### config.mk
export PLATFORM = ihp-sg13g2
export DESIGN_NAME = fifo_rd_packer_flat
export DESIGN_NICKNAME = d
export VERILOG_FILES = /design/src/rtl/fifo_rd_packer_if.sv /design/src/rtl/fifo_rd_packer.sv /design/src/flat_wrapper.sv
export SDC_FILE = /design/constraint.sdc
export NUM_CORES = 1
export LEC_CHECK = 0
export ABC_AREA = 0
export BUFFER_PORTS_ARGS = -buffer_cell sg13g2_buf_2
export CAP_MARGIN = 25
export CORE_UTILIZATION = 58
export CTS_BUF_LIST = sg13g2_buf_4 sg13g2_buf_8
export DETAILED_ROUTE_END_ITERATION = 10
export HOLD_SLACK_MARGIN = 0.03
export PLACE_DENSITY = 0.91
export SLEW_MARGIN = 40
export SYNTH_ARGS = -nofsm -noshare
export SYNTH_HDL_FRONTEND = slang
export SYNTH_SLANG_ARGS = --single-unit
### constraint.sdc
create_clock -name rd_clk -period 2.8 [get_ports rd_clk]
set_input_delay 0.84 -clock rd_clk [delete_from_list [all_inputs] [get_ports rd_clk]]
set_output_delay 0.84 -clock rd_clk [all_outputs]
set_load 0.03 [all_outputs]
### src/rtl/fifo_rd_packer_if.sv
// Bundles the FIFO read port and the packed-word output stream of fifo_rd_packer.
// master = packer side, slave = FIFO/consumer side.
interface fifo_rd_packer_if #(
  parameter int DATA_W = 8,
  parameter int NBYTES = 4
);
  logic                     fifo_empty;
  logic [DATA_W-1:0]        fifo_rd_data;
  logic                     fifo_rd_en;
  logic [DATA_W*NBYTES-1:0] out_data;
  logic [NBYTES-1:0]        out_keep;
  logic                     out_last;
  logic                     out_valid;
  logic                     out_ready;

  modport master (
    input  fifo_empty, fifo_rd_data, out_ready,
    output fifo_rd_en, out_data, out_keep, out_last, out_valid
  );

  modport slave (
    output fifo_empty, fifo_rd_data, out_ready,
    input  fifo_rd_en, out_data, out_keep, out_last, out_valid
  );
endinterface

### src/rtl/fifo_rd_packer.sv
// Read-side byte packer: pops FIFO bytes and packs NBYTES of them little-endian
// into words on a valid/ready stream; flush emits a partial word with keep/last.
module fifo_rd_packer #(
  parameter int DATA_W = 8,
  parameter int NBYTES = 4
) (
  input  logic              rd_clk,
  input  logic              rd_rst,
  fifo_rd_packer_if.master  bus,
  input  logic              flush,
  output logic              busy
);
  localparam int WORD_W = DATA_W * NBYTES;
  localparam int CNT_W  = $clog2(NBYTES);
  localparam logic [CNT_W-1:0] LAST_CNT = CNT_W'(NBYTES - 1);

  typedef enum logic [0:0] {ACCUM, FLUSH} state_t;

  state_t              state_reg, state_next;
  logic [CNT_W-1:0]    cnt_reg, cnt_next;
  logic [WORD_W-1:0]   acc_reg, acc_next;
  logic                flush_pend_reg, flush_pend_next;
  logic [WORD_W-1:0]   out_data_reg, out_data_next;
  logic [NBYTES-1:0]   out_keep_reg, out_keep_next;
  logic                out_last_reg, out_last_next;
  logic                out_valid_reg, out_valid_next;

  logic                slot_free;
  logic                pop;
  logic [WORD_W-1:0]   acc_with_byte;
  logic [NBYTES-1:0]   partial_keep;

  // Per-lane view: accumulator with the head byte dropped into lane cnt,
  // and the keep mask covering lanes below cnt.
  for (genvar gi = 0; gi < NBYTES; gi++) begin : g_lane
    assign acc_with_byte[gi*DATA_W +: DATA_W] =
      (cnt_reg == CNT_W'(gi)) ? bus.fifo_rd_data : acc_reg[gi*DATA_W +: DATA_W];
    assign partial_keep[gi] = (CNT_W'(gi) < cnt_reg);
  end

  always_comb begin
    slot_free = !out_valid_reg || bus.out_ready;
    // The completing byte may only pop when the output slot can take the word.
    pop = (state_reg == ACCUM) && !bus.fifo_empty && !flush_pend_reg &&
          ((cnt_reg != LAST_CNT) || slot_free);

    state_next      = state_reg;
    cnt_next        = cnt_reg;
    acc_next        = acc_reg;
    flush_pend_next = flush_pend_reg;
    out_data_next   = out_data_reg;
    out_keep_next   = out_keep_reg;
    out_last_next   = out_last_reg;
    out_valid_next  = out_valid_reg && !bus.out_ready;

    case (state_reg)
      ACCUM: begin
        if (pop) begin
          if (cnt_reg == LAST_CNT) begin
            out_data_next  = acc_with_byte;
            out_keep_next  = '1;
            out_last_next  = 1'b0;
            out_valid_next = 1'b1;
            cnt_next       = '0;
            acc_next       = '0;
          end else begin
            acc_next = acc_with_byte;
            cnt_next = cnt_reg + CNT_W'(1);
          end
        end
        if (flush) begin
          flush_pend_next = 1'b1;
          state_next      = FLUSH;
        end
      end
      FLUSH: begin
        if (slot_free) begin
          // Unfilled lanes are already zero because acc is cleared on every word.
          if (cnt_reg != '0) begin
            out_data_next  = acc_reg;
            out_keep_next  = partial_keep;
            out_last_next  = 1'b1;
            out_valid_next = 1'b1;
            cnt_next       = '0;
            acc_next       = '0;
          end
          flush_pend_next = 1'b0;
          state_next      = ACCUM;
        end
      end
      default: state_next = ACCUM;
    endcase
  end

  always_ff @(posedge rd_clk or posedge rd_rst) begin
    if (rd_rst) begin
      state_reg      <= ACCUM;
      cnt_reg        <= '0;
      acc_reg        <= '0;
      flush_pend_reg <= 1'b0;
      out_data_reg   <= '0;
      out_keep_reg   <= '0;
      out_last_reg   <= 1'b0;
      out_valid_reg  <= 1'b0;
    end else begin
      state_reg      <= state_next;
      cnt_reg        <= cnt_next;
      acc_reg        <= acc_next;
      flush_pend_reg <= flush_pend_next;
      out_data_reg   <= out_data_next;
      out_keep_reg   <= out_keep_next;
      out_last_reg   <= out_last_next;
      out_valid_reg  <= out_valid_next;
    end
  end

  assign bus.fifo_rd_en = pop;
  assign bus.out_data   = out_data_reg;
  assign bus.out_keep   = out_keep_reg;
  assign bus.out_last   = out_last_reg;
  assign bus.out_valid  = out_valid_reg;
  assign busy           = (cnt_reg != '0) || flush_pend_reg || out_valid_reg;
endmodule

### src/flat_wrapper.sv
// flat-port wrapper written by rule: the top's interface ports become plain ports
module fifo_rd_packer_flat 
#(
  parameter int DATA_W = 8,
  parameter int NBYTES = 4
)
  (rd_clk, rd_rst, flush, busy, bus_fifo_empty, bus_fifo_rd_data, bus_out_ready, bus_fifo_rd_en, bus_out_data, bus_out_keep, bus_out_last, bus_out_valid);
  fifo_rd_packer_if #(.DATA_W(DATA_W), .NBYTES(NBYTES)) bus_i ();
  input  logic rd_clk;
  input  logic rd_rst;
  input  logic flush;
  output logic busy;
  input wire logic [$bits(bus_i.fifo_empty)-1:0] bus_fifo_empty;
  input wire logic [$bits(bus_i.fifo_rd_data)-1:0] bus_fifo_rd_data;
  input wire logic [$bits(bus_i.out_ready)-1:0] bus_out_ready;
  output wire logic [$bits(bus_i.fifo_rd_en)-1:0] bus_fifo_rd_en;
  output wire logic [$bits(bus_i.out_data)-1:0] bus_out_data;
  output wire logic [$bits(bus_i.out_keep)-1:0] bus_out_keep;
  output wire logic [$bits(bus_i.out_last)-1:0] bus_out_last;
  output wire logic [$bits(bus_i.out_valid)-1:0] bus_out_valid;
  assign bus_i.fifo_empty = bus_fifo_empty;
  assign bus_i.fifo_rd_data = bus_fifo_rd_data;
  assign bus_i.out_ready = bus_out_ready;
  assign bus_fifo_rd_en = bus_i.fifo_rd_en;
  assign bus_out_data = bus_i.out_data;
  assign bus_out_keep = bus_i.out_keep;
  assign bus_out_last = bus_i.out_last;
  assign bus_out_valid = bus_i.out_valid;
  fifo_rd_packer #(.DATA_W(DATA_W), .NBYTES(NBYTES)) u_core (.rd_clk(rd_clk), .rd_rst(rd_rst), .bus(bus_i), .flush(flush), .busy(busy));
endmodule
==> results of run 1 <==
[cell usage after synthesis]
library cell / count / area (um^2)
nor2b_1: 3 / 27.22
nor3_2: 1 / 16.33
dfrbpq_1: 74 / 3625
nor2_1: 2 / 14.52
a21oi_1: 12 / 108.9
nand2_2: 2 / 21.77
a22oi_1: 18 / 195.3
nor2_2: 1 / 10.89
mux2_1: 58 / 1052
buf_1: 9 / 65.32
nand2b_1: 3 / 27.22
nand2_1: 11 / 79.83
nand3_1: 8 / 72.58
inv_4: 1 / 10.89
or4_1: 1 / 14.52
inv_1: 7 / 38.10
buf_8: 2 / 47.17
and2_1: 9 / 81.65
buf_2: 4 / 36.29
o21ai_1: 8 / 72.58
buf_4: 2 / 29.03
nor3_1: 16 / 145.2
a21o_1: 17 / 215.9
[per-stage QoR]
| step | total power [uW] | hold WS (ns) | cell area (um^2) | setup slack (ns) | instances |
|---|---|---|---|---|---|
| 4_1_cts | 3693 | 0.2754 | 6962 | 0.5859 | 359 |
| 2_1_floorplan | 2710 | 0.2541 | 6009 | 0.4643 | 269 |
| 3_5_place_dp | 2984 | 0.2659 | 6537 | 0.5424 | 336 |
| 6_report | 3671 | 0.2723 | 6962 | 0.5741 | 359 |
| 3_3_place_gp | 2950 | 0.2633 | 6537 | 0.5841 | 336 |
| 5_1_grt | 3837 | 0.2868 | 6962 | 0.5442 | 359 |
[power groups by stage]
| stage | Combinational (uW) | Clock, uW | Sequential (uW) |
|---|---|---|---|
| 6_report | 999 | 703 | 1970 |
| 5_1_grt | 1080 | 765 | 2000 |
| 4_1_cts | 1000 | 717 | 1970 |
| 3_5_place_dp | 997 | 0 | 1990 |
| 3_3_place_gp | 977 | 0 | 1970 |
| 2_1_floorplan | 609 | 0 | 2100 |
[final timing paths]
| kind | start | endpoint | slack [ns] | cells past startpoint |
|---|---|---|---|---|
| setup / recovery | bus_out_ready | bus_fifo_rd_en | 0.57 | 5 |
| hold / removal | u_core.acc_reg[24] | u_core.acc_reg[24] | 0.27 | 1 |
| setup reg to reg | u_core.state_reg | u_core.bus.out_data[29] | 1.20 | 6 |
| hold reg to reg | u_core.acc_reg[24] | u_core.acc_reg[24] | 0.27 | 1 |
| max in group asynchronous | rd_rst | u_core.bus.out_keep[2] | 1.47 | 4 |
| min in group asynchronous | rd_rst | u_core.acc_reg[24] | 0.80 | 2 |
[cell type report]
cell class	instances	area, um^2
clock buffer	17	391.9
clock inverter	6	32.66
timing repair buffer	84	705.8
inverter	8	48.99
fill	420	2992
sequential	74	3625
multi-input combinational	170	2157
[worst max-delay path, stage by stage]
cell and delay (ns):
buf_2 0.06, nand2b_1 0.11, o21ai_1 0.19, inv_4 0.06, buf_2 0.12
[per-layer routing]
layer | share of wire | vias up
Metal1 | - | 1200
Metal2 | 0.52 | 1017
Metal3 | 0.43 | 65
Metal4 | 0.043 | 0
Metal5 | 0 | -
[cells by family (layout without fill, tap and decap cells)]
group	after synthesis	after routing	synth area share
DFF	74	74	0.6033
muxes	58	58	0.1751
and+or+nand+nor	57	57	0.08515
AOI/OAI and AO/OA	55	55	0.09863
buffers and inverters	25	115	0.03775
==> impl_metrics.env, run 1 <==
export IMPL_layout_common_cells="dfrbpq_1 (74), mux2_1 (58), buf_2 (53), buf_1 (31), a22oi_1 (18)"
export IMPL_die_y_um=136.8
export IMPL_start_util=0.6037
export IMPL_routedWlPerCell_um=28.12
export IMPL_p_leak_uw=0.2390
export IMPL_crit_required_ns=1.96
export IMPL_power_switching_uw=951.4
export IMPL_syn_to_final_growth_pct=15.85
export IMPL_grt_util_all_layers=0.07873
export IMPL_final_util=0.6994
export IMPL_io_pins=53
export IMPL_ir_worst_vdd_v=0.004284
export IMPL_cp_start_kind="input pin"
export IMPL_slew_headroom=0.8175
export IMPL_hold_buffers=0
export IMPL_cts_path_max_buffers=2
export IMPL_num_vias=2282
export IMPL_h_tree_depth=4
export IMPL_p_comb_frac=0.272
export IMPL_status="complete, but fails checks"
export IMPL_antenna_cells=0
export IMPL_intPower_uw=2719
export IMPL_hold_violations=0
export IMPL_max_freq_ghz=0.4493
export IMPL_rows=26
export IMPL_gp_congestion=0.4935
export IMPL_setup_tns_ns=0
export IMPL_final_layout_size_suffix_gt1_frac=0.2089
export IMPL_drv_cap=0
export IMPL_fin_crit_ns=2.226
export IMPL_hpwlAfterDp_mm=7.818
export IMPL_num_tap_cells=0
export IMPL_drt_pass1_iterations=5
export IMPL_die_w_um=136.8
export IMPL_grt_pass1_wl_mm=15.75
export IMPL_worstHoldPathType="flop to flop"
export IMPL_groute_layer_metal2_usage=0.2038
export IMPL_numPortBuffers=52
export IMPL_synth_seq_area_share=0.6033
export IMPL_setup_viol=0
export IMPL_finalClockSkew_ns=0.002538
export IMPL_worst_pin_slew_ns=0.4576
export IMPL_cts_tree="done"
export IMPL_final_common_cell="dfrbpq_1"
export IMPL_cp_end_kind="output pin"
export IMPL_clock_sinks=74
export IMPL_grt_max_degree=17
export IMPL_insertion_delay_ns=0.33
export IMPL_layout_nets=368
export IMPL_gr_max_usage_layer="Metal2"
export IMPL_avgSynthCellArea_um2=22.34
export IMPL_wl_metal3_mm=4.376
export IMPL_clkPwrFrac=0.192
export IMPL_crit_path_max_fanout=4
export IMPL_cts_post_setup_buffers_inserted=0
export IMPL_worstSetupPathType="input pin to output pin"
export IMPL_p_sw_frac=0.2592
export IMPL_drv_fanout=1
export IMPL_syn_inst=269
export IMPL_clockRootBuffer="buf_4"
export IMPL_antenna_found_initial=0
export IMPL_syn_num_nets=282
export IMPL_drt_iter0_drc=143
export IMPL_coreArea_mm2=0.009954
export IMPL_cts_clk_slew_worst_paths_ns=0.03
export IMPL_drt_wl_total_mm=10.10
export IMPL_synth_distinct_cells=23
export IMPL_rsz0062_at_grt="no"
export IMPL_grt_pass1_vias=2348
export IMPL_violations="max-fanout violations"
export IMPL_cts_buffers=17
export IMPL_dieArea_mm2=0.01871
export IMPL_drc=0
export IMPL_ctsResizeCount=0
export IMPL_grt_overflow_total=0
export IMPL_wl_metal4_um=438
export IMPL_min_period_over_period=0.7950
export IMPL_syn_cell_area_mm2=0.006009
export IMPL_seq_power_share=0.536
export IMPL_synth_seq_cells=74
export IMPL_worst_ep_arrival_time_ns=1.39
export IMPL_vias_per_cell=6.357
export IMPL_use_metal3=0.1186
export IMPL_postRouteAntennaNets=0
export IMPL_synth_warnings=1
export IMPL_wl_metal2_mm=5.281
export IMPL_power_density_mw_per_mm2=527.3
export IMPL_drv_slew=0
export IMPL_grt_use_metal4=0.002788
No activity file was read; power rests on OpenSTA's default activity.
==> inputs of run 2 (changes only) <==
CORE_UTILIZATION = 52   (was 58)
PLACE_DENSITY = 0.86   (was 0.91)
clock period = 1.8 ns   (was 2.8 ns; I/O delays follow)
==> impl_metrics.env, run 2 (same netlist as run 1, synthesis figures left out) <==
export IMPL_critPathTopFamily="buffers and inverters"
export IMPL_path_buf_inv=3
export IMPL_grt_util_all_layers=0.07546
export IMPL_layout_nets=376
export IMPL_worstHoldPathType="flop to flop"
export IMPL_timing_final_ws_setup_ns=0.1512
export IMPL_antenna_cells=0
export IMPL_drc=0
export IMPL_final_common_cell="dfrbpq_1"
export IMPL_gp_congestion=0.5175
export IMPL_min_to="u_core.acc_reg[24]"
export IMPL_insertion_delay_ns=0.33
export IMPL_hpwlAfterDp_mm=8.068
export IMPL_clock_sinks=74
export IMPL_hold_buffers=0
export IMPL_die_w_um=142.5
export IMPL_hold_path_startpoint="u_core.acc_reg[24]"
export IMPL_final_layout_size_suffix_gt1_frac=0.2234
export IMPL_num_tap_cells=0
export IMPL_routedWlPerCell_um=29.28
export IMPL_finalClockSkew_ns=0.003601
export IMPL_pre_cts_slack_ns=0.1456
export IMPL_setup_viol=0
export IMPL_rsz0062_at_grt="no"
export IMPL_crit_chain="buf_2, nand2b_1, o21ai_1, inv_4, buf_2"
export IMPL_grt_max_degree=17
export IMPL_timing_rr_end="u_core.acc_reg[5]"
export IMPL_wl_metal3_mm=4.800
export IMPL_ir_worst_vdd_v=0.007958
export IMPL_drv_slew=0
export IMPL_drt_iter0_drc=177
export IMPL_numPortBuffers=52
export IMPL_crit_required_ns=1.26
export IMPL_cts_path_max_buffers=2
export IMPL_wl_metal2_mm=5.464
export IMPL_clockRootBuffer="buf_4"
export IMPL_p_leak_uw=0.3148
export IMPL_r2r_start="u_core.cnt_reg[0]"
export IMPL_num_vias=2418
export IMPL_cts_tree="done"
export IMPL_crit_path_max_fanout=4
export IMPL_rr_worst_depth=6
export IMPL_coreArea_mm2=0.01133
export IMPL_drv_cap=0
export IMPL_layout_common_cells="dfrbpq_1 (74), mux2_1 (58), buf_2 (56), buf_1 (33), buf_8 (19)"
export IMPL_cts_buffers=17
export IMPL_violations="max-fanout violations"
export IMPL_drv_fanout=1
export IMPL_setup_tns_ns=0
export IMPL_fin_crit_ns=1.649
export IMPL_ctsResizeCount=0
export IMPL_max_freq_ghz=0.6065
export IMPL_worst_ep_arrival_time_ns=1.11
export IMPL_slew_headroom=0.8107
export IMPL_start_util=0.5304
export IMPL_wl_metal4_um=450
export IMPL_worst_pin_slew_ns=0.4745
export IMPL_grt_pass1_wl_mm=16.66
export IMPL_grt_overflow_total=0
export IMPL_cp_slowest_cell="o21ai_1"
export IMPL_rows=28
export IMPL_r2r_slack_ns=0.37
export IMPL_vias_per_cell=6.589
export IMPL_slowest_delay_ns=0.19
export IMPL_io_pins=53
export IMPL_drt_pass1_iterations=5
export IMPL_grt_pass1_vias=2447
export IMPL_h_tree_depth=4
export IMPL_postRouteAntennaNets=0
export IMPL_hold_violations=0
export IMPL_cts_clk_slew_worst_paths_ns=0.03
export IMPL_worstSetupPathType="input pin to output pin"
export IMPL_cp_end_kind="output pin"
export IMPL_dieArea_mm2=0.02031
export IMPL_min_period_over_period=0.9160
export IMPL_status="complete, but fails checks"
export IMPL_cp_start_kind="input pin"
export IMPL_drt_wl_total_mm=10.74
export IMPL_power_density_mw_per_mm2=819.7
export IMPL_cpMostUsedCell="buf_2"
export IMPL_syn_to_final_growth_pct=17.75
export IMPL_antenna_found_initial=0
export IMPL_hold_depth=1
export IMPL_die_y_um=142.5
export IMPL_cts_post_setup_buffers_inserted=0
## run 2: cell types whose count changed in the layout (fill, tap and decap cells not counted)
cell,before,now
inv_1,13,12
buf_1,31,33
inv_2,0,1
buf_8,16,19
buf_2,53,56
## run 2: report_power, final
group	internal, uW	switching [uW]
sequential	2860	216
combinational	745	880
clock	678	423
total	4280	1520
## run 2: through the flow
stage          cells    util  hold slack, ns  total power (uW)  area (um^2)
2_1_floorplan    269       -          0.2541              4211         6011
3_3_place_gp     344  0.5871          0.2644              4660         6652
3_5_place_dp     344  0.5871          0.2701              4712         6652
4_1_cts          367  0.6246          0.2787              5829         7076
5_1_grt          367  0.6246          0.2941              6064         7076
6_report         367  0.6246          0.2776              5800         7076
## run 2: worst max-delay path by stage
stage / startpoint / endpoint / slack (ns) / cells past startpoint
finish: bus_out_ready / bus_fifo_rd_en / 0.15 / 5
global route: u_core.cnt_reg[1] / bus_fifo_rd_en / 0.07 / 4
CTS: u_core.cnt_reg[1] / bus_fifo_rd_en / 0.15 / 4
global placement: bus_out_ready / bus_fifo_rd_en / 0.17 / 5
floorplan: bus_out_ready / u_core.bus.out_data[13] / 0.27 / 7
detailed placement: bus_out_ready / u_core.bus.out_data[1] / 0.15 / 8
## run 2: worst register-to-register path, delay by kind of cell, from the launching register on
family	cells	stage delay, ns
AO/OA/AOI/OAI	2	0.26
buffers and inverters	2	0.38
flip-flops	1	0.24
AND/OR/NAND/NOR	2	0.43
## run 2: cell type report
| type | instances | area, um^2 |
|---|---|---|
| clock buffers | 17 | 391.9 |
| clock inverters | 6 | 32.66 |
| fillers | 550 | 4253 |
| inverters | 8 | 50.80 |
| multi-input cells | 170 | 2157 |
| flip-flops and latches | 74 | 3625 |
| repair buffers | 92 | 818.3 |
## run 2: routing by layer
| metal | share of wire | up-vias | global-route usage |
|---|---|---|---|
| Metal2 | 0.51 | 1135 | 0.1879 |
| Metal3 | 0.45 | 61 | 0.1213 |
| Metal4 | 0.042 | 3 | 0 |
| Metal1 | - | 1219 | - |
| Metal5 | 0.0027 | - | 0 |
==> inputs of run 3 (changes only) <==
ABC_AREA = 1   (was 0)
CORE_UTILIZATION = 53   (was 52)
==> impl_metrics.env, run 3 <==
export IMPL_netlist_area_leader_share=0.5307
export IMPL_crit_chain="nor3_1, nand2_2, inv_1, buf_2"
export IMPL_finalClockSkew_ns=0.005009
export IMPL_h_tree_depth=4
export IMPL_syn_num_nets=492
export IMPL_avgSynthCellArea_um2=14.26
export IMPL_r2r_slack_ns=0.48
export IMPL_grt_overflow_total=0
export IMPL_drv_cap=0
export IMPL_cts_tree="done"
export IMPL_ir_worst_vdd_v=0.008994
export IMPL_antenna_found_initial=0
export IMPL_synth_top_cell_by_area="dfrbpq_1"
export IMPL_placed_area_mm2=0.007455
export IMPL_critPathCapture="bus_fifo_rd_en"
export IMPL_worst_ep_arrival_time_ns=1.13
export IMPL_routedWlPerCell_um=22.23
export IMPL_dieArea_mm2=0.02206
export IMPL_cp_slowest_cell="dfrbpq_1"
export IMPL_syn_to_final_growth_pct=15.38
export IMPL_die_y_um=148.5
export IMPL_final_layout_size_suffix_gt1_frac=0.1431
export IMPL_violations="max-fanout violations"
export IMPL_io_pins=53
export IMPL_fin_crit_ns=1.673
export IMPL_slew_headroom=0.8846
export IMPL_layout_common_cells="nand2_1 (227), dfrbpq_1 (73), buf_2 (55), buf_1 (44), nand3_1 (35)"
export IMPL_min_period_over_period=0.9296
export IMPL_clock_sinks=74
export IMPL_drt_iter0_drc=166
export IMPL_synth_seq_cells=74
export IMPL_synth_seq_area_share=0.5307
export IMPL_setup_tns_ns=0
export IMPL_num_vias=3312
export IMPL_drc=0
export IMPL_synth_area_leaders="dfrbpq_1 (53%), nand2_1 (24%), nand3_1 (4.6%)"
export IMPL_postRouteAntennaNets=0
export IMPL_synth_most_common_cell="nand2_1"
export IMPL_syn_inst=479
export IMPL_gp_congestion=0.5036
export IMPL_grt_pass1_wl_mm=20.40
export IMPL_coreArea_mm2=0.01237
export IMPL_cts_clk_slew_worst_paths_ns=0.03
export IMPL_worst_pin_slew_ns=0.2893
export IMPL_design_area_mm2=0.007882
export IMPL_setup_viol=0
export IMPL_antenna_cells=0
export IMPL_clockRootBuffer="buf_4"
export IMPL_cp_end_kind="output pin"
export IMPL_crit_required_ns=1.26
export IMPL_num_tap_cells=0
export IMPL_use_metal3=0.1259
export IMPL_grt_pass1_vias=3261
export IMPL_slowest_delay_ns=0.26
export IMPL_worstHoldPathType="flop to flop"
export IMPL_timing_rr_end="u_core.acc_reg[5]"
export IMPL_max_freq_ghz=0.5976
export IMPL_drt_wl_total_mm=12.89
export IMPL_grt_use_metal4=0.004182
export IMPL_cts_path_max_buffers=2
export IMPL_rsz0062_at_grt="no"
export IMPL_vias_per_cell=5.710
export IMPL_rows=29
export IMPL_start_util=0.5525
export IMPL_status="complete, but fails checks"
export IMPL_drv_fanout=1
export IMPL_startpoint="u_core.state_reg"
export IMPL_die_w_um=148.5
export IMPL_drt_pass1_iterations=4
export IMPL_layout_nets=589
export IMPL_cts_post_setup_buffers_inserted=0
export IMPL_syn_cell_area_mm2=0.006831
export IMPL_final_util=0.6374
export IMPL_insertion_delay_ns=0.34
export IMPL_synth_warnings=1
export IMPL_final_common_cell="nand2_1"
export IMPL_synthFlopType="dfrbpq_1"
export IMPL_numPortBuffers=52
export IMPL_gr_max_usage_layer="Metal2"
export IMPL_power_density_mw_per_mm2=897.5
export IMPL_crit_path_max_fanout=8
export IMPL_hold_violations=0
export IMPL_r2r_start="u_core.state_reg"
export IMPL_worstSetupPathType="flop to output pin"
export IMPL_fillers=627
export IMPL_grt_max_degree=17
export IMPL_yosys_top_cells_count="nand2_1 (227), dfrbpq_1 (74), nand3_1 (35), nor2_1 (30), a21oi_1 (29)"
export IMPL_cp_start_kind="flop"
export IMPL_groute_layer_metal2_usage=0.2068
export IMPL_p_leak_uw=0.3266
export IMPL_drv_slew=0
export IMPL_synth_distinct_cells=19
export IMPL_grt_util_all_layers=0.08180
export IMPL_hpwlAfterDp_mm=10.04
export IMPL_cts_buffers=17
export IMPL_rr_worst_depth=7
[run 3: where the power goes]
group          switching [uW]  internal [uW]  total [uW]
registers                 288           3200        3490
clock network             435            680        1120
logic                    1600            870        2470
[run 3: timing repair]
item,4_1_cts,5_1_grt
hold buffers,0,0
setup endpoints to repair,0,1
gates resized for setup,0,1
endpoints found under the hold margin,0,0
[run 3: worst min path at each step]
| stage | slack (ns) | depth (start not counted) | endpoint | startpoint |
|---|---|---|---|---|
| 6_report | 0.27 | 1 | u_core.acc_reg[27] | u_core.acc_reg[27] |
| 5_1_grt | 0.29 | 1 | u_core.acc_reg[27] | u_core.acc_reg[27] |
| 4_1_cts | 0.28 | 1 | u_core.acc_reg[26] | u_core.acc_reg[26] |
| 3_5_place_dp | 0.27 | 1 | u_core.acc_reg[25] | u_core.acc_reg[25] |
| 3_3_place_gp | 0.27 | 1 | u_core.acc_reg[25] | u_core.acc_reg[25] |
| 2_1_floorplan | 0.26 | 1 | u_core.acc_reg[24] | u_core.acc_reg[24] |
[run 3: critical path: cells and delay by family (launching register included)]
family | cells | cell delay, ns
buf+inv | 2 | 0.16
flops | 1 | 0.26
simple gates | 2 | 0.37
[run 3: cell type report]
class	count	area (um^2)	share of cell area
multi-input combinational	368	2890	0.3667
sequential	74	3627	0.4602
clock inverter	6	32.66	0.004144
inverter	14	83.46	0.01059
timing repair buffer	101	856.4	0.1087
clock buffer	17	391.9	0.04972
[run 3: through the flow]
stage | setup slack, ns | hold slack, ns | std cells | total power, uW
floorplan | 0.3147 | 0.2569 | 479 | 5192
global placement | 0.1982 | 0.2664 | 557 | 5857
detailed placement | 0.1545 | 0.2677 | 557 | 5971
CTS | 0.1053 | 0.2765 | 580 | 7093
global route | 0.04192 | 0.2872 | 580 | 7497
finish | 0.1268 | 0.2747 | 580 | 7074
[run 3: per-layer routing]
| metal | vias up | wire (um) |
|---|---|---|
| Metal4 | 0 | 527 |
| Metal3 | 77 | 5384 |
| Metal1 | 1756 | - |
| Metal5 | - | 0 |
| Metal2 | 1479 | 6980 |
[run 3: cells by family after synthesis]
logic type | count (synthesis) | synth area share
AO/OA/AOI/OAI | 34 | 0.04595
buffers and inverters | 37 | 0.04622
flip-flops | 74 | 0.5307
AND/OR/NAND/NOR | 334 | 0.3772
